Note: the PDK is modified. The flow below ran on ASAP7 with modified .lib files, in which the cells' delays, pin capacitances and power were randomly rescaled. The results are therefore not those of the original ASAP7. The other PDK files (.lef, .gds, wire RC) are unchanged.

==> config.mk <==
export PLATFORM = asap7
export DESIGN_NAME = la_capture_ctrl
export DESIGN_NICKNAME = d
export VERILOG_FILES = /design/src/rtl/la_capture_ctrl.sv
export SDC_FILE = /design/constraint.sdc
export NUM_CORES = 1
export LEC_CHECK = 0
export BC_NLDM_LIB_FILES = /design/modified/asap7sc7p5t_AO_RVT_FF_nldm_211120.lib /design/modified/asap7sc7p5t_INVBUF_RVT_FF_nldm_220122.lib /design/modified/asap7sc7p5t_OA_RVT_FF_nldm_211120.lib /design/modified/asap7sc7p5t_SIMPLE_RVT_FF_nldm_211120.lib /design/modified/asap7sc7p5t_SEQ_RVT_FF_nldm_220123.lib
export CAP_MARGIN = 20
export CELL_PAD_IN_SITES_DETAIL_PLACEMENT = 0
export CELL_PAD_IN_SITES_GLOBAL_PLACEMENT = 1
export CORE_MARGIN = 1.2
export CORE_UTILIZATION = 45
export CORNER = BC
export DETAILED_ROUTE_END_ITERATION = 8
export DONT_BUFFER_PORTS = 1
export PLACE_DENSITY = 0.83
export SLEW_MARGIN = 10
export SYNTH_ARGS = -nofsm -noshare
export SYNTH_HDL_FRONTEND = slang
export SYNTH_SLANG_ARGS = --single-unit
==> constraint.sdc <==
# times in ps, capacitances in fF
create_clock -name CLK -period 350 [get_ports CLK]
set_input_delay 70 -clock CLK [delete_from_list [all_inputs] [get_ports CLK]]
set_output_delay 70 -clock CLK [all_outputs]
set_load 5 [all_outputs]
==> src/rtl/la_capture_ctrl.sv <==
// la_capture_ctrl: trigger/capture sequencer for the logic analyzer sample RAM.
// Rev 1.0 - initial release.
`default_nettype none

module la_capture_ctrl #(
  parameter int AW = 5,
  parameter int DW = 32
) (
  input  logic          CLK,
  input  logic          RESET,
  input  logic [DW-1:0] MONITOR_SIGNAL,
  input  logic          step_en,
  input  logic          stop_n,
  input  logic          arm,
  input  logic [DW-1:0] trig_mask,
  input  logic [DW-1:0] trig_value,
  input  logic [AW-1:0] post_count,
  output logic          la_we,
  output logic [AW-1:0] WA,
  output logic [AW-1:0] trig_addr,
  output logic          wrapped,
  output logic          busy,
  output logic          done,
  output logic [7:0]    STATUS
);

  localparam logic [2:0] S_IDLE  = 3'd0;
  localparam logic [2:0] S_ARMED = 3'd1;
  localparam logic [2:0] S_POST  = 3'd2;
  localparam logic [2:0] S_DONE  = 3'd3;

  logic [2:0]    r_state;
  logic [AW-1:0] r_wa;
  logic [AW-1:0] r_trig_addr;
  logic [AW-1:0] r_remaining;
  logic          r_wrapped;
  logic          r_trig_seen;

  logic          w_active;
  logic          w_we;
  logic          w_hit;
  logic          w_wa_top;

  assign w_active = (r_state == S_ARMED) || (r_state == S_POST);
  assign w_we     = step_en & stop_n & w_active;
  assign w_hit    = ((MONITOR_SIGNAL & trig_mask) == (trig_value & trig_mask));
  assign w_wa_top = &r_wa;

  always_ff @(posedge CLK) begin
    if (!RESET) begin
      r_state     <= S_IDLE;
      r_wa        <= '0;
      r_trig_addr <= '0;
      r_remaining <= '0;
      r_wrapped   <= 1'b0;
      r_trig_seen <= 1'b0;
    end else if (!stop_n) begin
      // Abort keeps the pointers so the partial window stays inspectable.
      r_state <= S_IDLE;
    end else begin
      case (r_state)
        S_IDLE, S_DONE: begin
          if (arm) begin
            r_state     <= S_ARMED;
            r_wa        <= '0;
            r_trig_addr <= '0;
            r_wrapped   <= 1'b0;
            r_trig_seen <= 1'b0;
            r_remaining <= post_count;
          end
        end
        S_ARMED: begin
          if (w_we) begin
            r_wa <= r_wa + 1'b1;
            if (w_wa_top) r_wrapped <= 1'b1;
            if (w_hit) begin
              r_trig_addr <= r_wa;
              r_trig_seen <= 1'b1;
              r_state     <= (r_remaining == '0) ? S_DONE : S_POST;
            end
          end
        end
        S_POST: begin
          if (w_we) begin
            r_wa        <= r_wa + 1'b1;
            r_remaining <= r_remaining - 1'b1;
            if (w_wa_top) r_wrapped <= 1'b1;
            if (r_remaining == {{(AW-1){1'b0}}, 1'b1}) r_state <= S_DONE;
          end
        end
        default: r_state <= S_IDLE;
      endcase
    end
  end

  assign la_we     = w_we;
  assign WA        = r_wa;
  assign trig_addr = r_trig_addr;
  assign wrapped   = r_wrapped;
  assign busy      = w_active;
  assign done      = (r_state == S_DONE);
  assign STATUS    = {r_state, r_wrapped, r_trig_seen, 3'b000};

endmodule

`default_nettype wire

==> asap7_excerpts/config.mk <==
# Excerpt of asap7/config.mk
# The design's config.mk overrides what is set with ?=.
export DONT_USE_CELLS          = *x1p*_ASAP7* *xp*_ASAP7*
export DONT_USE_CELLS          += SDF* ICG*
export PLACE_DENSITY ?= 0.60
export MIN_ROUTING_LAYER       ?= M2
export MIN_CLK_ROUTING_LAYER   ?= M4
export MAX_ROUTING_LAYER       ?= M7
==> asap7_excerpts/tech.lef <==
# Excerpt of asap7/lef/asap7_tech_1x_201209.lef
LAYER M2
  TYPE ROUTING ;
  DIRECTION HORIZONTAL ;
  WIDTH 0.018 ;
  PITCH 0.045 0.036 ;
END M2
LAYER M3
  TYPE ROUTING ;
  DIRECTION VERTICAL ;
  PITCH 0.036 ;
  WIDTH 0.018 ;
END M3
LAYER M4
  TYPE ROUTING ;
  DIRECTION HORIZONTAL ;
  PITCH 0.048 ;
  WIDTH 0.024 ;
END M4
LAYER M5
  TYPE ROUTING ;
  DIRECTION VERTICAL ;
  PITCH 0.048 ;
  WIDTH 0.024 ;
END M5
LAYER M6
  TYPE ROUTING ;
  DIRECTION HORIZONTAL ;
  PITCH 0.064 ;
  WIDTH 0.032 ;
END M6
LAYER M7
  TYPE ROUTING ;
  DIRECTION VERTICAL ;
  PITCH 0.064 ;
  WIDTH 0.032 ;
  TYPE ROUTING ;
  DIRECTION VERTICAL ;
END M7
# Excerpt of asap7/lef/asap7sc7p5t_28_R_1x_220121a.lef
SITE asap7sc7p5t
  CLASS CORE ;
  SIZE 0.054 BY 0.270 ;
END asap7sc7p5t
==> asap7_excerpts/setRC.tcl <==
# Excerpt of asap7/setRC.tcl
# Resistance in kohm and capacitance in fF, per um of wire. Final timing uses extracted values instead.
set_layer_rc -layer M2 -resistance 4.62311E-02 -capacitance 1.84542E-01
set_layer_rc -layer M3 -resistance 3.63251E-02 -capacitance 1.53955E-01
set_layer_rc -layer M4 -resistance 2.03083E-02 -capacitance 1.89434E-01
set_layer_rc -layer M5 -resistance 1.93005E-02 -capacitance 1.71593E-01
set_layer_rc -layer M6 -resistance 1.18619E-02 -capacitance 1.76146E-01
set_layer_rc -layer M7 -resistance 1.25311E-02 -capacitance 1.47030E-01
set_wire_rc -signal -resistance 3.23151E-02 -capacitance 1.73323E-01
set_wire_rc -clock -resistance 5.13971E-02 -capacitance 1.44549E-01
==> asap7_excerpts/modified/cells.lib <==
/* modified .lib (not the original values) */
/* Excerpt of the modified library that the flow read. It holds, for a selection of cell families,
   the type with the most instances after synthesis of the first run. Some cells of the worst setup
   path after synthesis of the first run are included. Some of that path's arcs have their delay
   table, with only the index points near the path's slews and loads. Of an arc's conditions, only
   those that set its delay on the path are kept. Further tables are examples, with their first few
   index points only. All files have the units and conditions of the first. Other cells, attributes
   and tables are omitted. */
/* /design/modified/asap7sc7p5t_AO_RVT_FF_nldm_211120.lib (modified) */
library (asap7sc7p5t_AO_RVT_FF_nldm_211120) {
  delay_model : table_lookup;
  capacitive_load_unit (1,ff);
  leakage_power_unit : "1pW";
  time_unit : "1ps";
  voltage_unit : "1V";
  nom_voltage : 0.77;
  lu_table_template (delay_template_7x7_x1) {
    variable_1 : input_net_transition;
    variable_2 : total_output_net_capacitance;
  }
  power_lut_template (power_template_7x7_x1) {
    variable_1 : input_transition_time;
    variable_2 : total_output_net_capacitance;
  }
  cell (AO22x1_ASAP7_75t_R) {
    area : 0.13122;
    leakage_power () {
      value : 38.8139;
    }
    pin (Y) {
      direction : output;
      function : "(A1 * A2) + (B1 * B2)";
      internal_power () {
        related_pin : "B2";
        when : "(!A1 * !A2 * B1)";
        rise_power (power_template_7x7_x1) {
          index_1 ("5, 10");
          index_2 ("0.72, 1.44, 2.88");
          values ( \
            "0.10866, 0.113103, 0.117924", \
            "0.104973, 0.109157, 0.114036" \
          );
        }
      }
    }
    pin (A1) {
      direction : input;
      capacitance : 0.369458;
    }
    pin (A2) {
      direction : input;
      capacitance : 0.401473;
    }
    pin (B1) {
      direction : input;
      capacitance : 0.391143;
    }
    pin (B2) {
      direction : input;
      capacitance : 0.414855;
    }
  }
  cell (AO22x2_ASAP7_75t_R) {
    area : 0.1458;
    pin (Y) {
      direction : output;
      function : "(A1 * A2) + (B1 * B2)";
      timing () {
        related_pin : "A2";
        timing_sense : positive_unate;
        timing_type : combinational;
        when : "(A1 * !B1 * B2)";
        cell_fall (delay_template_7x7_x1) {
          index_1 ("5, 10");
          index_2 ("1.44, 2.88");
          values ( \
            "22.9267, 26.0203", \
            "24.3278, 27.4115" \
          );
        }
      }
    }
    pin (A1) {
      direction : input;
      capacitance : 0.509707;
    }
    pin (A2) {
      direction : input;
      capacitance : 0.553974;
    }
    pin (B1) {
      direction : input;
      capacitance : 0.542349;
    }
    pin (B2) {
      direction : input;
      capacitance : 0.577402;
    }
  }
}
/* /design/modified/asap7sc7p5t_INVBUF_RVT_FF_nldm_220122.lib (modified) */
library (asap7sc7p5t_INVBUF_RVT_FF_nldm_211120) {
  lu_table_template (delay_template_7x7_x1) {
    variable_1 : input_net_transition;
    variable_2 : total_output_net_capacitance;
  }
  cell (BUFx2_ASAP7_75t_R) {
    area : 0.0729;
    leakage_power () {
      value : 72.1922;
    }
    pin (Y) {
      direction : output;
      function : "A";
      timing () {
        related_pin : "A";
        timing_sense : positive_unate;
        timing_type : combinational;
        cell_rise (delay_template_7x7_x1) {
          index_1 ("5, 10");
          index_2 ("1.44, 2.88, 5.76");
          values ( \
            "14.5013, 17.1148, 21.749", \
            "16.2437, 18.8505, 23.4876" \
          );
        }
      }
    }
    pin (A) {
      direction : input;
      capacitance : 0.611665;
    }
  }
  cell (INVx1_ASAP7_75t_R) {
    area : 0.04374;
    leakage_power () {
      value : 18.5912;
    }
    pin (Y) {
      direction : output;
      function : "!A";
      timing () {
        related_pin : "A";
        timing_sense : negative_unate;
        timing_type : combinational;
        cell_rise (delay_template_7x7_x1) {
          index_1 ("5, 10");
          index_2 ("0.72, 1.44, 2.88");
          values ( \
            "8.80318, 12.1505, 18.705", \
            "11.3083, 15.0008, 21.5258" \
          );
        }
      }
    }
    pin (A) {
      direction : input;
      capacitance : 0.806785;
    }
  }
}
/* /design/modified/asap7sc7p5t_OA_RVT_FF_nldm_211120.lib (modified) */
library (asap7sc7p5t_OA_RVT_FF_nldm_211120) {
  lu_table_template (delay_template_7x7_x1) {
    variable_1 : input_net_transition;
    variable_2 : total_output_net_capacitance;
  }
  cell (OAI22x1_ASAP7_75t_R) {
    area : 0.1458;
    leakage_power () {
      value : 60.039;
    }
    pin (Y) {
      direction : output;
      function : "(!A1 * !A2) + (!B1 * !B2)";
      timing () {
        related_pin : "B1";
        timing_sense : negative_unate;
        timing_type : combinational;
        when : "(A1 * A2 * !B2)";
        cell_rise (delay_template_7x7_x1) {
          index_1 ("20, 40");
          index_2 ("0.72, 1.44");
          values ( \
            "20.1456, 23.5591", \
            "25.0823, 29.1818" \
          );
        }
      }
    }
    pin (A1) {
      direction : input;
      capacitance : 1.16171;
    }
    pin (A2) {
      direction : input;
      capacitance : 1.29513;
    }
    pin (B1) {
      direction : input;
      capacitance : 1.07126;
    }
    pin (B2) {
      direction : input;
      capacitance : 1.21178;
    }
  }
}
/* /design/modified/asap7sc7p5t_SIMPLE_RVT_FF_nldm_211120.lib (modified) */
library (asap7sc7p5t_SIMPLE_RVT_FF_nldm_250407) {
  lu_table_template (delay_template_7x7) {
    variable_1 : input_net_transition;
    variable_2 : total_output_net_capacitance;
  }
  power_lut_template (power_template_7x7) {
    variable_1 : input_transition_time;
    variable_2 : total_output_net_capacitance;
  }
  cell (AND2x2_ASAP7_75t_R) {
    area : 0.08748;
    cell_leakage_power : 50.2642;
    leakage_power () {
      value : 50.2642;
    }
    pin (Y) {
      direction : output;
      function : "(A * B)";
      timing () {
        related_pin : "A";
        timing_sense : positive_unate;
        timing_type : combinational;
        cell_rise (delay_template_7x7) {
          index_1 ("5, 10");
          index_2 ("1.44, 2.88");
          values ( \
            "13.9268, 16.3115", \
            "14.8564, 17.2388" \
          );
        }
      }
    }
    pin (A) {
      direction : input;
      capacitance : 0.610769;
    }
    pin (B) {
      direction : input;
      capacitance : 0.623172;
    }
  }
  cell (NAND2x1_ASAP7_75t_R) {
    area : 0.08748;
    cell_leakage_power : 38.7021;
    leakage_power () {
      value : 38.7021;
    }
    pin (Y) {
      direction : output;
      function : "(!A) + (!B)";
      timing () {
        related_pin : "A";
        timing_sense : negative_unate;
        timing_type : combinational;
        cell_rise (delay_template_7x7) {
          index_1 ("5, 10");
          index_2 ("0.72, 1.44, 2.88");
          values ( \
            "8.37534, 10.5378, 14.7412", \
            "10.1455, 12.3209, 16.5529" \
          );
        }
      }
    }
    pin (A) {
      direction : input;
      capacitance : 1.43504;
    }
    pin (B) {
      direction : input;
      capacitance : 1.43713;
    }
  }
  cell (NOR2x1_ASAP7_75t_R) {
    area : 0.08748;
    cell_leakage_power : 40.8269;
    leakage_power () {
      value : 40.8269;
    }
    pin (Y) {
      direction : output;
      function : "(!A * !B)";
      timing () {
        related_pin : "A";
        timing_sense : negative_unate;
        timing_type : combinational;
        cell_rise (delay_template_7x7) {
          index_1 ("5, 10");
          index_2 ("0.72, 1.44");
          values ( \
            "8.92376, 11.4083", \
            "10.5267, 13.0905" \
          );
        }
      }
    }
    pin (A) {
      direction : input;
      capacitance : 1.05676;
    }
    pin (B) {
      direction : input;
      capacitance : 1.07106;
    }
  }
  cell (OR4x1_ASAP7_75t_R) {
    area : 0.10206;
    cell_leakage_power : 43.7057;
    leakage_power () {
      value : 43.7057;
    }
    pin (Y) {
      direction : output;
      function : "(A) + (B) + (C) + (D)";
      timing () {
        related_pin : "D";
        timing_sense : positive_unate;
        timing_type : combinational;
        cell_fall (delay_template_7x7) {
          index_1 ("5, 10, 20");
          index_2 ("0.72, 1.44");
          values ( \
            "35.6684, 39.6971", \
            "36.7814, 40.8072", \
            "38.89, 42.9269" \
          );
        }
      }
    }
    pin (A) {
      direction : input;
      capacitance : 0.834301;
    }
    pin (B) {
      direction : input;
      capacitance : 0.779329;
    }
    pin (C) {
      direction : input;
      capacitance : 0.777664;
    }
    pin (D) {
      direction : input;
      capacitance : 0.800663;
    }
  }
  cell (OR4x2_ASAP7_75t_R) {
    area : 0.11664;
    pin (Y) {
      direction : output;
      function : "(A) + (B) + (C) + (D)";
      timing () {
        related_pin : "D";
        timing_sense : positive_unate;
        timing_type : combinational;
        cell_fall (delay_template_7x7) {
          index_1 ("10, 20, 40");
          index_2 ("2.88, 5.76");
          values ( \
            "49.9649, 57.3012", \
            "52.0157, 59.3572", \
            "55.7021, 63.0507" \
          );
        }
      }
    }
    pin (A) {
      direction : input;
      capacitance : 0.83433;
    }
    pin (B) {
      direction : input;
      capacitance : 0.779742;
    }
    pin (C) {
      direction : input;
      capacitance : 0.776837;
    }
    pin (D) {
      direction : input;
      capacitance : 0.799738;
    }
  }
  cell (TIELOx1_ASAP7_75t_R) {
    area : 0.04374;
    cell_leakage_power : 1.10459;
    leakage_power () {
      value : 1.10459;
    }
    pin (L) {
      direction : output;
      function : "0";
    }
  }
  cell (XOR2x2_ASAP7_75t_R) {
    area : 0.16038;
    cell_leakage_power : 118.29;
    leakage_power () {
      value : 118.29;
    }
    pin (Y) {
      direction : output;
      function : "(A * !B) + (!A * B)";
      timing () {
        related_pin : "B";
        timing_sense : negative_unate;
        timing_type : combinational;
        when : "A";
        cell_fall (delay_template_7x7) {
          index_1 ("5, 10");
          index_2 ("1.44, 2.88, 5.76");
          values ( \
            "19.3111, 21.4655, 25.1943", \
            "20.2357, 22.3915, 26.12" \
          );
        }
      }
      internal_power () {
        related_pin : "B";
        rise_power (power_template_7x7) {
          index_1 ("5, 10, 20");
          index_2 ("1.44, 2.88");
          values ( \
            "1.58837, 1.60496", \
            "1.57333, 1.59327", \
            "1.56481, 1.58351" \
          );
        }
      }
    }
    pin (A) {
      direction : input;
      capacitance : 0.896243;
    }
    pin (B) {
      direction : input;
      capacitance : 0.973566;
    }
  }
}
/* /design/modified/asap7sc7p5t_SEQ_RVT_FF_nldm_220123.lib (modified) */
library (asap7sc7p5t_SEQ_RVT_FF_nldm_220123) {
  lu_table_template (delay_template_7x7) {
    variable_1 : input_net_transition;
    variable_2 : total_output_net_capacitance;
  }
  power_lut_template (passive_power_template_7x1) {
    variable_1 : input_transition_time;
  }
  cell (DFFHQNx1_ASAP7_75t_R) {
    area : 0.2916;
    leakage_power () {
      value : 82.8839;
    }
    pin (QN) {
      direction : output;
      function : "IQN";
      timing () {
        related_pin : "CLK";
        timing_sense : non_unate;
        timing_type : rising_edge;
        cell_rise (delay_template_7x7) {
          index_1 ("5, 10");
          index_2 ("0.72, 1.44");
          values ( \
            "33.7549, 37.0862", \
            "35.3278, 38.6193" \
          );
        }
      }
    }
    pin (CLK) {
      direction : input;
      capacitance : 0.589871;
      internal_power () {
        when : "(!D * !QN)";
        fall_power (passive_power_template_7x1) {
          index_1 ("5, 10");
          values ( \
            "0.671543, 0.666122" \
          );
        }
      }
    }
    pin (D) {
      direction : input;
      capacitance : 0.702125;
    }
    ff (IQN,IQNN) {
      clocked_on : "CLK";
      next_state : "!D";
    }
  }
}
(results with the modified .lib)
* Word level (Yosys, flattened, before mapping) *
Cells that the tools add are included.

cells by class
  add/sub/neg operators = 2
  multiply operators = 0
  divide/modulo/power cells = 0
  $lt $le $gt $ge = 0
  equal/unequal tests = 12
  shift operators = 0
  multiplexer cells = 23
  bitwise operators = 4
  reductions and logical operators = 15

operator list
  kind                   number
  $and A32 B32 Y32       2
  $eq A32 B32 Y1         1
  $mux W5                6
  $pmux W5 S2            3
  $reduce_and A5 Y1      4
  $mux W3                5
  $pmux W3 S3            1
  $ne A2 B2 Y1 const B   4
  $reduce_and A4 Y1      2
  $eq A3 B2 Y1 const B   2
  $mux W1                6
  $ne A2 B1 Y1 const B   3
  $reduce_bool A2 Y1     3
  $add A5 B1 Y5 const B  1
  $eq A5 B1 Y1 const B   1
  $logic_not A5 Y1       1
  $sub A5 B1 Y5 const B  1
  $pmux W1 S2            2
  $reduce_or A2 Y1       2
  $eq A3 B1 Y1 const B   1
  $logic_not A3 Y1       1
  $and A1 B1 Y1          2
  $reduce_and A2 Y1      1
  $logic_or A1 B1 Y1     1

word-level totals
  flip-flop bits (word level) = 20
  latch bits = 0
  RAM bits = 0
  ROM bits = 0
  input port bits = 106
  output and inout port bits = 22
  logic and storage cells = 62
  memories kept = 0

* Depth between registers and ports, before layout *
Gate-level depths: netlist of the first run.

  word-level depth = 5
  mapped depth = 8
  depth with buffers taken out = 6

* Worst setup path before layout of the first run *
OpenSTA, ideal clock, no wires.

  path kind = input -> register
  from = input port trig_value[8]
  to = register r_trig_addr[0] (netlist: trig_addr[0])
  setup time = 9.8 ps
  arrival = 283.8 ps
  data required time = 340.2 ps
  slack = 56.4 ps
  stages = 6
  buffers on the path = 0
  cells stage by stage = XOR2x2 > AO22x2 > OR4x1 > OR4x2 > OR4x2 > OAI22x1

between the ends
  word-level cells in the longest chain between the ends = 4

RTL lines
  item                         line  text
  from (decl)                  16    input logic [DW-1:0] trig_value,
  $and A32 B32 Y32             46    assign w_hit = ((MONITOR_SIGNAL & trig_mask) == (trig_value & trig_mask));
  $eq A32 B32 Y1               46
  $ne A2 B2 Y1 (no line)       -
  $reduce_and A5 Y1 (no line)  -
  to (signal assigned)         77    r_trig_addr <= r_wa;
  to (decl)                    34    logic [AW-1:0] r_trig_addr;

No other way between the ends.
A chain may end at the register's enable or synchronous reset.

* Worst setup path after layout of the first run *
  from = register r_state[1]
  to = register r_wa[4] (netlist: WA[4])

between the ends
  word-level cells in the longest chain between the ends = 5
  elaborated cells on any way between the ends = 13
  classes of those cells = eq/ne: 5; mux: 1; bitwise: 1; reduce/logical: 6

RTL lines
  item                                          line  text
  from (decl)                                   32    logic [2:0] r_state;
  from (signal assigned)                        79    r_state <= (r_remaining == '0) ? S_DONE : S_POST;
  $eq A3 B1 Y1 or $eq A3 B2 Y1 (tied branches)  44    assign w_active = (r_state == S_ARMED) || (r_state == S_POST);
  $logic_or A1 B1 Y1 *                          44
  via busy                                      22    output logic busy,
  $and A1 B1 Y1 *                               45    assign w_we = step_en & stop_n & w_active;
  $ne A2 B1 Y1 (no line) *                      -
  $reduce_and A4 Y1 (no line) *                 -
  to (signal assigned)                          74    r_wa <= r_wa + 1'b1;
  to (signal assigned)                          85    r_wa <= r_wa + 1'b1;
  to (decl)                                     33    logic [AW-1:0] r_wa;

The timed path passes the listed nets; every way through them passes the cells marked *.

* The excerpt's cells in the synthesized netlist of the first run *
instances and area
  cell type         number  area (µm²)
  XOR2x2            29      4.651
  INVx1             20      0.875
  DFFHQNx1          19      5.540
  AO22x1            16      2.100
  BUFx2             10      0.729
  AND2x2            9       0.787
  NAND2x1           9       0.787
  OAI22x1           7       1.021
  OR4x1             5       0.510
  NOR2x1            4       0.350
  OR4x2             2       0.233
  AO22x2            1       0.146
  TIELOx1           1       0.044
  other types (17)  57      6.269
  total             189     24.042

* Slew, load and delay along the worst setup path after synthesis of the first run *
OpenSTA, ideal clock, no wires.

launch
  path kind = input -> register
  input arrival = 70.0 ps

arcs
  cell type  timing arc  transitions  input transition (ps)  fanout  load (fF)  cell delay (ps)
  XOR2x2     B->Y        rise->fall   0.0                    1       0.55       17.1
  AO22x2     A2->Y       fall->fall   6.4                    1       0.80       21.9
  OR4x1      D->Y        fall->fall   8.5                    1       0.80       36.9
  OR4x2      D->Y        fall->fall   14.5                   5       4.56       55.2
  OR4x2      D->Y        fall->fall   28.4                   5       5.36       59.9
  OAI22x1    B1->Y       fall->rise   31.4                   1       0.70       22.9

end of the path
  arrival = 283.8 ps
  data required time = 340.2 ps
  slack = 56.4 ps

(results with the modified .lib)
==> results of run 1 <==
-- Yosys cell counts (all sizes together) --
| library cell | count |
|---|---|
| XOR2 | 33 |
| INV | 21 |
| DFFHQN | 19 |
| AO22 | 17 |
| AO21 | 14 |
| BUF | 11 |
| AND2 | 9 |
| NAND2 | 9 |
| AND3 | 8 |
| OA21 | 7 |
| OAI22 | 7 |
| OR4 | 7 |
| AOI21 | 5 |
| NOR2 | 4 |
| OA211 | 4 |
| OR3 | 3 |
| AND5 | 2 |
| AOI211 | 2 |
| AND4 | 1 |
| AO211 | 1 |
| AOI22 | 1 |
| OAI21 | 1 |
| OR2 | 1 |
| TIELO | 1 |
| XNOR2 | 1 |
-- metrics by stage --
| step | power (mW) | instance area (µm²) | hold WS [ps] | setup slack, ps |
|---|---|---|---|---|
| final | 0.192 | 25.3 | 25.6 | 62.3 |
| after global routing | 0.198 | 25.3 | 24.5 | 55.7 |
| after CTS | 0.193 | 25.3 | 24.6 | 62.9 |
| after detailed placement | 0.154 | 25.0 | 39.1 | 44.7 |
| after global placement | 0.153 | 25.0 | 39.2 | 45.3 |
| after floorplan | 0.152 | 24.2 | 37.7 | 56.4 |
-- sequential cells by signal, indices dropped and copies added (netlist names) --
name	count
WA	5
r_remaining	5
trig_addr	5
r_state	2
r_trig_seen	1
wrapped	1
-- how the worst max path moves through the flow --
stage | endpoint | startpoint | slack (ps)
3_3_place_gp | trig_addr[3]$_SDFFE_PN0P_ | trig_value[22] | 45
4_1_cts | WA[4]$_SDFFE_PN0P_ | r_state[1]$_SDFFE_PN0P_ | 63
3_5_place_dp | trig_addr[2]$_SDFFE_PN0P_ | trig_value[22] | 45
5_1_grt | trig_addr[1]$_SDFFE_PN0P_ | r_state[0]$_SDFFE_PN0P_ | 56
6_report | WA[4]$_SDFFE_PN0P_ | r_state[1]$_SDFFE_PN0P_ | 62
2_1_floorplan | trig_addr[0]$_SDFFE_PN0P_ | trig_value[8] | 56
-- logic make-up (layout without fill, tap and decap cells) --
logic type             count (synthesis)  after routing  share of synthesized area
AO/OA/AOI/OAI                         59             59                      0.295
XOR/XNOR                              34             34                      0.229
buffers and inverters                 32             27                     0.0746
flip-flops                            19             19                      0.230
other                                  1              4                    0.00182
AND/OR/NAND/NOR                       44             44                      0.169
-- routing by layer --
layer  GRT usage  up-vias  part of all wire
M1             -      645                 -
M2         0.119      821              0.29
M3         0.145      182              0.43
M4        0.0549       90              0.15
M5        0.0457        0              0.13
M6             0        0                 0
M7             0        -                 0
-- worst reg2reg max path: stages (launching register included) --
cell	delay, ps
DFFHQNx1	71
XOR2x2	50
OR2x2	37
AO211x2	28
OR3x1	42
AOI211x1	17
OA21x2	34
-- power by group through the flow --
| stage | Clock, mW | Sequential (mW) | Combinational, mW |
|---|---|---|---|
| 2_1_floorplan | 0 | 0.0837 | 0.0683 |
| 3_3_place_gp | 0 | 0.0849 | 0.0681 |
| 3_5_place_dp | 0 | 0.0850 | 0.0689 |
| 4_1_cts | 0.0415 | 0.0821 | 0.0691 |
| 5_1_grt | 0.0434 | 0.0824 | 0.0718 |
| 6_report | 0.0403 | 0.0821 | 0.0692 |
-- cell type report --
class                   count  area share
multi-input cells         137       0.658
repair buffers              2     0.00691
inverters                  21      0.0386
clock buffers               3     0.00864
flip-flops and latches     19       0.219
tie cells                   4     0.00691
well taps                  52      0.0599
clock inverters             1     0.00230
==> flow_summary_export.csv, run 1 <==
group,metric,value,unit
cts,numCtsBuffers,3,
hold_path,holdCritPathClass,"in2reg",
sta,rsz0062_at_grt,"no",
setup_path,path_depth,6,
sta,fin_crit,288,ps
synth,synthTopCellsByArea,"DFFHQNx1 23%, XOR2x2 19%, AO22x1 8.7%",
synth,syn-cell-area,24.0,µm²
grt,grtUsageTotal,0.0740,
placement,place_congestion,0.582,
cts,cts_resized,0,
sta,hold_viol_final,0,
hold_path,hp-start,"stop_n",
cts,clock_path_buffers,2,
sta,slew_violations,0,
setup_path,cpPeakStageDelay,71,ps
synth,syn_area_per_cell,0.127,µm²
routing,drc_errors,0,
cts,cts_sinks,19,
placement,place.port_buffers,0,
routing,drtIter0Drc,9,
cts,cts_setup_buffers,0,
setup_path,r2r_slack,62,ps
placement,dpl.cell_count,235,
setup_path,end_kind,"flop",
hold_path,worst_hold_path.endpoint,"r_state[0]$_SDFFE_PN0P_",
final_layout,final_common_cell,"XOR2x2",
final_layout,regArea,5.54,µm²
routing,antenna_left,0,
setup_path,r2r-end,"WA[4]$_SDFFE_PN0P_",
setup_path,cp_num_buf_inv,0,
synth,yosysTopAreaCell,"DFFHQNx1",
routing,vias_per_cell,7.27,
sta,worstMarginPinSlew,114,ps
routing,m2_length,171,µm
power_and_ir_drop,combinationalPowerShare,0.361,
setup_path,cp_top_family,"compound AO/OA/AOI/OAI gates",
setup_path,worstPathArrival,319,ps
cts,path_clk_slew,31,ps
power_and_ir_drop,p_int,130,µW
sta,fin_skew,2.81,ps
setup_path,r2r_cells,6,
power_and_ir_drop,p_per_area,7560,nW/µm²
final_layout,final_util,0.499,
floorplanning,rows,26,
cts,worstSkewPairLatency,40,ps
routing,dr_wl_m4,86,µm
synth,synth_cell_types,30,
floorplanning,die_w,9.71,µm
floorplanning,die_y,9.71,µm
final_layout,antenna_cells,0,
routing,wl_m3,257,µm
setup_path,worstSetupPathType,"reg2reg",
sta,setup_viol,0,
power_and_ir_drop,seqPwrFrac,0.428,
floorplanning,io_pins,128,
synth,syn_inst,189,
floorplanning,core,50.8,µm²
final_layout,drive_gt1_frac,0.332,
final_layout,syn2layout_area_growth,5.34,%
final_layout,fin_nets,294,
final_layout,instances_no_fill,239,
grt,grt_max_degree,12,
routing,dr_total_vias,1738,
routing,wl_per_cell,2.48,µm
power_and_ir_drop,p_leak,9.85,nW
sta,timing.fmax,3480,MHz
grt,grt_pass1_vias,1833,
setup_path,critical-path-slowest-cell,"DFFHQNx1",
hold_path,hold_depth,1,
power_and_ir_drop,clkPwrFrac,0.210,
synth,synth-seq-cells,19,
cts,hold_buffers,0,
cts,htreeDepth,1,
power_and_ir_drop,peakVddDrop,1630,µV
final_layout,mostFrequentLayoutCells,"29 x XOR2x2, 20 x INVx1, 19 x DFFHQNx1",
setup_path,crit_chain,"XOR2x2 -> OR2x2 -> AO211x2 -> OR3x1 -> AOI211x1 -> OA21x2",
synth,yosysWarnings,1,
floorplanning,initial_utilization,0.473,
sta,slew_headroom,0.645,
flow_run,cap_violations,0,
power_and_ir_drop,swShare,0.320,
setup_path,setup.worst_path.start_class,"flop",
cts,cts_root_buf,"BUFx2",
floorplanning,die_area,94.3,µm²
setup_path,cp_max_fo,8,
synth,ys_seq_area_frac,0.230,
grt,grt-ovfl-total,0,
placement,hpwl,523,µm
setup_path,worstPathRequired,381,ps
routing,drt-pass1-iter-count,2,
grt,grt_pass1_wl,917,µm
sta,post-route-period-util,0.822,
synth,yosysTopAreaCellShare,0.230,
routing,routed_wl,592,µm
setup_path,timing.rr.start,"r_state[1]$_SDFFE_PN0P_",
cts,tritoncts,"done",
outcome,status,"complete, no violations",
final_layout,multiInputGateArea,16.7,µm²
final_layout,num-fill-cells,260,
sta,tns,0,ps
power_and_ir_drop,switchingPower,61.2,µW
Power figures use the tool's default switching activity.
==> run 2, diff against run 1 <==
Clock period 350 ps to 270 ps, I/O delays scaled along.
(results with the modified .lib)
==> run 2 against run 1 <==
Effect of this change:
- non-clock buffer count is 8 higher
- sequential power is 29% higher
- fmax is 11% higher
- clock skew is 0.36 ps higher
- global-route usage is 0.21 points higher
- combinational power is 34% higher
- sequential share of layout area is 0.57 points lower
- first-iteration DRC count is 140% higher
- via count is 2.5% higher
- register-to-register slack worse by 52 ps
==> flow_summary_export.csv, run 2 (synthesis results as in run 1) <==
group,metric,value,unit
outcome,status,"complete, no violations",
routing,wl_m3,255,µm
sta,fin_crit,260,ps
cts,tritoncts,"done",
routing,drt-pass1-iter-count,2,
sta,timing.fmax,3840,MHz
routing,drc_errors,0,
final_layout,final_common_cell,"XOR2x2",
setup_path,crit_chain,"OA211x2 -> OR3x1 -> OR4x2 -> OAI22x1",
sta,worstMarginPinSlew,113,ps
final_layout,drive_gt1_frac,0.364,
hold_path,holdCritPathClass,"in2reg",
setup_path,cpPeakStageDelay,62,ps
grt,grt.busiest_layer,"M2",
setup_path,setup.worst_path.start_class,"flop",
final_layout,fin_nets,302,
routing,routed_wl,614,µm
setup_path,critical-path-slowest-cell,"OR4x2",
cts,cts_sinks,19,
final_layout,final_util,0.513,
sta,post-route-period-util,0.963,
grt,grt_pass1_vias,1768,
routing,dr_total_vias,1782,
sta,slew_headroom,0.646,
cts,cts_root_buf,"BUFx2",
routing,wl_per_cell,2.49,µm
sta,fin_skew,3.16,ps
cts,path_clk_slew,32,ps
floorplanning,die_area,94.3,µm²
power_and_ir_drop,p_per_area,9770,nW/µm²
routing,dr_wl_m4,95,µm
placement,dp_slack,-7.60,ps
sta,rsz0062_at_grt,"no",
floorplanning,core,50.8,µm²
power_and_ir_drop,peakVddDrop,2430,µV
setup_path,r2r_cells,4,
routing,drtIter0Drc,22,
floorplanning,die_w,9.71,µm
grt,grt_max_degree,13,
power_and_ir_drop,p_leak,10.6,nW
final_layout,syn2layout_area_growth,8.43,%
floorplanning,io_pins,128,
floorplanning,die_y,9.71,µm
setup_path,worstPathRequired,301,ps
floorplanning,initial_utilization,0.473,
setup_path,worstPathArrival,291,ps
grt,grtUsageTotal,0.0761,
setup_path,cp_max_fo,6,
cts,clock_path_buffers,2,
grt,use_m4,0.0440,
grt,m3_usage,0.141,
setup_path,cp_top_family,"simple AND/OR/NAND/NOR gates",
setup_path,end_kind,"flop",
routing,antenna_left,0,
hold_path,hold_depth,1,
floorplanning,rows,26,
routing,m2_length,199,µm
final_layout,fin_area,26.1,µm²
setup_path,cp_num_buf_inv,0,
final_layout,antenna_cells,0,
cts,htreeDepth,1,
sta,slew_violations,0,
setup_path,worstSetupPathType,"reg2reg",
cts,worstSkewPairLatency,41,ps
flow_run,cap_violations,0,
grt,grt_pass1_wl,926,µm
sta,hold_viol_final,0,
sta,setup_viol,0,
grt,m2_usage,0.143,
placement,place.port_buffers,0,
setup_path,path_depth,4,
routing,vias_per_cell,7.21,
placement,place_area,25.7,µm²
placement,hpwl,548,µm
grt,grt-ovfl-total,0,
cts,hold_buffers,0,
placement,place_congestion,0.536,
cts,numCtsBuffers,3,
sta,finalWorstSetupSlack,9.90,ps
setup_path,r2r_slack,10,ps
final_layout,mostFrequentLayoutCells,"29 x XOR2x2, 20 x INVx1, 18 x DFFHQNx1",
-- run 2: cell count changes in the layout (fill, tap and decap cells not counted), sizes merged --
cell	previous run	this run
BUF	5	13
-- run 2: worst paths after layout --
kind                             from                         to
max           r_state[1]$_SDFFE_PN0P_  trig_addr[4]$_SDFFE_PN0P_
min                            stop_n    r_state[0]$_SDFFE_PN0P_
max reg2reg   r_state[1]$_SDFFE_PN0P_  trig_addr[4]$_SDFFE_PN0P_
min reg2reg  r_trig_seen$_SDFFE_PN0P_   r_trig_seen$_SDFFE_PN0P_
-- run 2: through the flow --
stage / setup TNS [ps] / instances / hold slack (ps) / power (mW)
global placement: -31.0 / 242 / 39.0 / 0.201
floorplan: -31.1 / 192 / 37.7 / 0.197
finish: 0 / 247 / 8.32 / 0.255
detailed placement: -41.4 / 242 / 39.6 / 0.202
global route: 0 / 247 / 6.44 / 0.263
CTS: 0 / 246 / 7.02 / 0.256
-- run 2: routing by layer --
layer  up-vias  part of all wire
M1         660                 -
M2         869              0.32
M3         175              0.42
M4          78              0.15
M5           0              0.10
M6           0                 0
M7           -                 0
-- run 2: power breakdown --
part | switching, mW | internal [mW] | total (mW)
clock network | 0.0409 | 0.0150 | 0.0559
logic | 0.0370 | 0.0560 | 0.0930
registers | 0.00458 | 0.101 | 0.106
total | 0.0824 | 0.172 | 0.255
-- run 2: cell type report --
type | instances | area (µm²)
fill | 271 | 24.7
clock buffer | 3 | 0.219
inverter | 21 | 0.977
timing repair buffer | 10 | 0.875
tap | 52 | 1.52
tie | 4 | 0.175
multi-input combinational | 137 | 16.7
sequential | 19 | 5.55
clock inverter | 1 | 0.0875
-- run 2: repair_timing --
item | CTS | global route
hold endpoints to repair | 0 | 0
gates resized for setup | 1 | 0
pin swaps | 0 | 1
setup endpoints to repair | 6 | 1
setup buffers | 0 | 1
==> run 3, diff against run 2 <==
==> constraint.sdc (replaced) <==
# times in ps, capacitances in fF
create_clock -name CLK -period 270 [get_ports CLK]
set_input_delay 13.5 -clock CLK [delete_from_list [all_inputs] [get_ports CLK]]
set_output_delay 13.5 -clock CLK [all_outputs]
set_load 5 [all_outputs]
(results with the modified .lib)
==> run 3 against run 2 <==
Effect of this change:
- fmax down 1.1%
- clock skew decreased by 0.63 ps
- sequential power barely moved
- non-clock buffer count grew 6
- via count grew 1.9%
- global-route usage fell by 0.075 points
- die area unchanged
- largest cell class unchanged
- setup slack lost 2.8 ps
==> flow_summary_export.csv, run 3 (synthesis results as in run 1) <==
group,metric,value,unit
setup_path,worstPathRequired,300,ps
grt,grtUsageTotal,0.0754,
routing,wl_per_cell,2.38,µm
sta,fin_crit,263,ps
routing,vias_per_cell,7.17,
routing,m2_length,183,µm
setup_path,cp_num_buf_inv,0,
sta,setup_viol,0,
sta,slew_violations,0,
routing,antenna_left,0,
setup_path,setup.worst_path.start_class,"flop",
final_layout,num-fill-cells,270,
setup_path,worstSetupPathType,"reg2reg",
final_layout,mostFrequentLayoutCells,"29 x XOR2x2, 20 x INVx1, 19 x DFFHQNx1",
power_and_ir_drop,switchingPower,82.0,µW
routing,routed_wl,601,µm
sta,fin_skew,2.53,ps
placement,place.port_buffers,0,
setup_path,worstPathArrival,293,ps
hold_path,holdCritPathClass,"in2reg",
setup_path,cp_top_family,"simple AND/OR/NAND/NOR gates",
power_and_ir_drop,combinationalPowerShare,0.375,
setup_path,critical-path-slowest-cell,"OA211x2",
routing,drc_errors,0,
outcome,status,"complete, no violations",
power_and_ir_drop,p_per_area,9610,nW/µm²
power_and_ir_drop,swShare,0.322,
grt,grt_pass1_wl,936,µm
final_layout,fin_area,26.5,µm²
cts,tritoncts,"done",
power_and_ir_drop,p_leak,10.9,nW
grt,grt-ovfl-total,0,
floorplanning,die_w,9.71,µm
floorplanning,initial_utilization,0.473,
routing,dr_wl_m4,79,µm
floorplanning,rows,26,
setup_path,cp_max_fo,6,
sta,rsz0062_at_grt,"no",
sta,post-route-period-util,0.974,
floorplanning,io_pins,128,
final_layout,final_common_cell,"XOR2x2",
placement,hpwl,531,µm
setup_path,end_kind,"flop",
sta,hold_viol_final,0,
cts,clock_path_buffers,2,
grt,grt_max_degree,12,
final_layout,fin_nets,308,
sta,worstMarginPinSlew,114,ps
setup_path,crit_chain,"OA211x2 -> OR3x1 -> OR4x2 -> OAI22x1",
grt,grt_pass1_vias,1913,
placement,place_congestion,0.561,
cts,cts_root_buf,"BUFx2",
cts,htreeDepth,1,
cts,cts_setup_buffers,0,
routing,wl_m3,247,µm
flow_run,cap_violations,0,
power_and_ir_drop,seqPwrFrac,0.418,
floorplanning,core,50.8,µm²
placement,place_area,25.8,µm²
cts,path_clk_slew,31,ps
sta,tns,0,ps
routing,dr_total_vias,1815,
final_layout,drive_gt1_frac,0.378,
setup_path,cpPeakStageDelay,69,ps
power_and_ir_drop,peakVddDrop,2080,µV
floorplanning,die_area,94.3,µm²
routing,drt-pass1-iter-count,2,
power_and_ir_drop,p_int,172,µW
sta,timing.fmax,3800,MHz
cts,worstSkewPairLatency,40,ps
cts,numCtsBuffers,3,
final_layout,antenna_cells,0,
cts,cts_sinks,19,
floorplanning,die_y,9.71,µm
sta,slew_headroom,0.642,
power_and_ir_drop,clkPwrFrac,0.207,
final_layout,syn2layout_area_growth,10.1,%
routing,drtIter0Drc,29,
-- run 3: changes by cell type in the layout (fill, tap and decap cells not counted), sizes merged --
cell	before	now
BUF	13	19
-- run 3: power by group through the flow --
stage	logic [mW]	registers (mW)	clock network, mW
2_1_floorplan	0.0886	0.108	0
3_3_place_gp	0.0914	0.110	0
3_5_place_dp	0.0922	0.110	0
4_1_cts	0.0952	0.106	0.0525
5_1_grt	0.0991	0.107	0.0553
6_report	0.0954	0.106	0.0528
-- run 3: worst paths after layout --
kind | startpoint | end | slack (ps) | cells after the start
max | r_state[1]$_SDFFE_PN0P_ | trig_addr[3]$_SDFFE_PN0P_ | 7 | 4
max reg2reg | r_state[1]$_SDFFE_PN0P_ | trig_addr[3]$_SDFFE_PN0P_ | 7 | 4
min | stop_n | r_state[0]$_SDFFE_PN0P_ | 1 | 3
min reg2reg | r_trig_seen$_SDFFE_PN0P_ | r_trig_seen$_SDFFE_PN0P_ | 41 | 1
-- run 3: stage by stage --
step / hold slack [ps] / utilization / power [mW] / setup WS [ps] / std cells
detailed placement: 13.9 / 0.509 / 0.202 / 15.5 / 244
CTS: 0.167 / 0.521 / 0.254 / 7.55 / 253
global route: 0.594 / 0.521 / 0.261 / 0.808 / 253
floorplan: 34.2 / - / 0.197 / 2.34 / 192
finish: 1.11 / 0.521 / 0.254 / 7.13 / 253
global placement: 14.2 / 0.509 / 0.201 / 18.5 / 244
-- run 3: layout make-up --
type                    instances  area, µm²  share of cell area
clock buffers                   3      0.219             0.00826
clock inverters                 1     0.0583             0.00220
inverters                      21      0.977              0.0369
multi-input cells             137       16.7               0.629
flip-flops and latches         19       5.54               0.209
well taps                      52       1.52              0.0573
tie cells                       4      0.175             0.00661
repair buffers                 16       1.33              0.0501
-- run 3: per-layer routing --
metal / track usage / vias up / share of wire
M2: 0.129 / 869 / 0.30
M4: 0.0503 / 92 / 0.13
M7: 0 / - / 0
M3: 0.138 / 180 / 0.41
M5: 0.0561 / 0 / 0.15
M6: 0 / 0 / 0
M1: - / 674 / -
-- run 3: worst min-delay path: stages --
cell	delay (ps)
BUFx2	16
AND4x1	12
BUFx2	14
-- run 3: what timing repair did --
item | in CTS | in global routing
resized for setup | 0 | 0
hold endpoints to repair | 16 | 0
hold buffers | 5 | 0
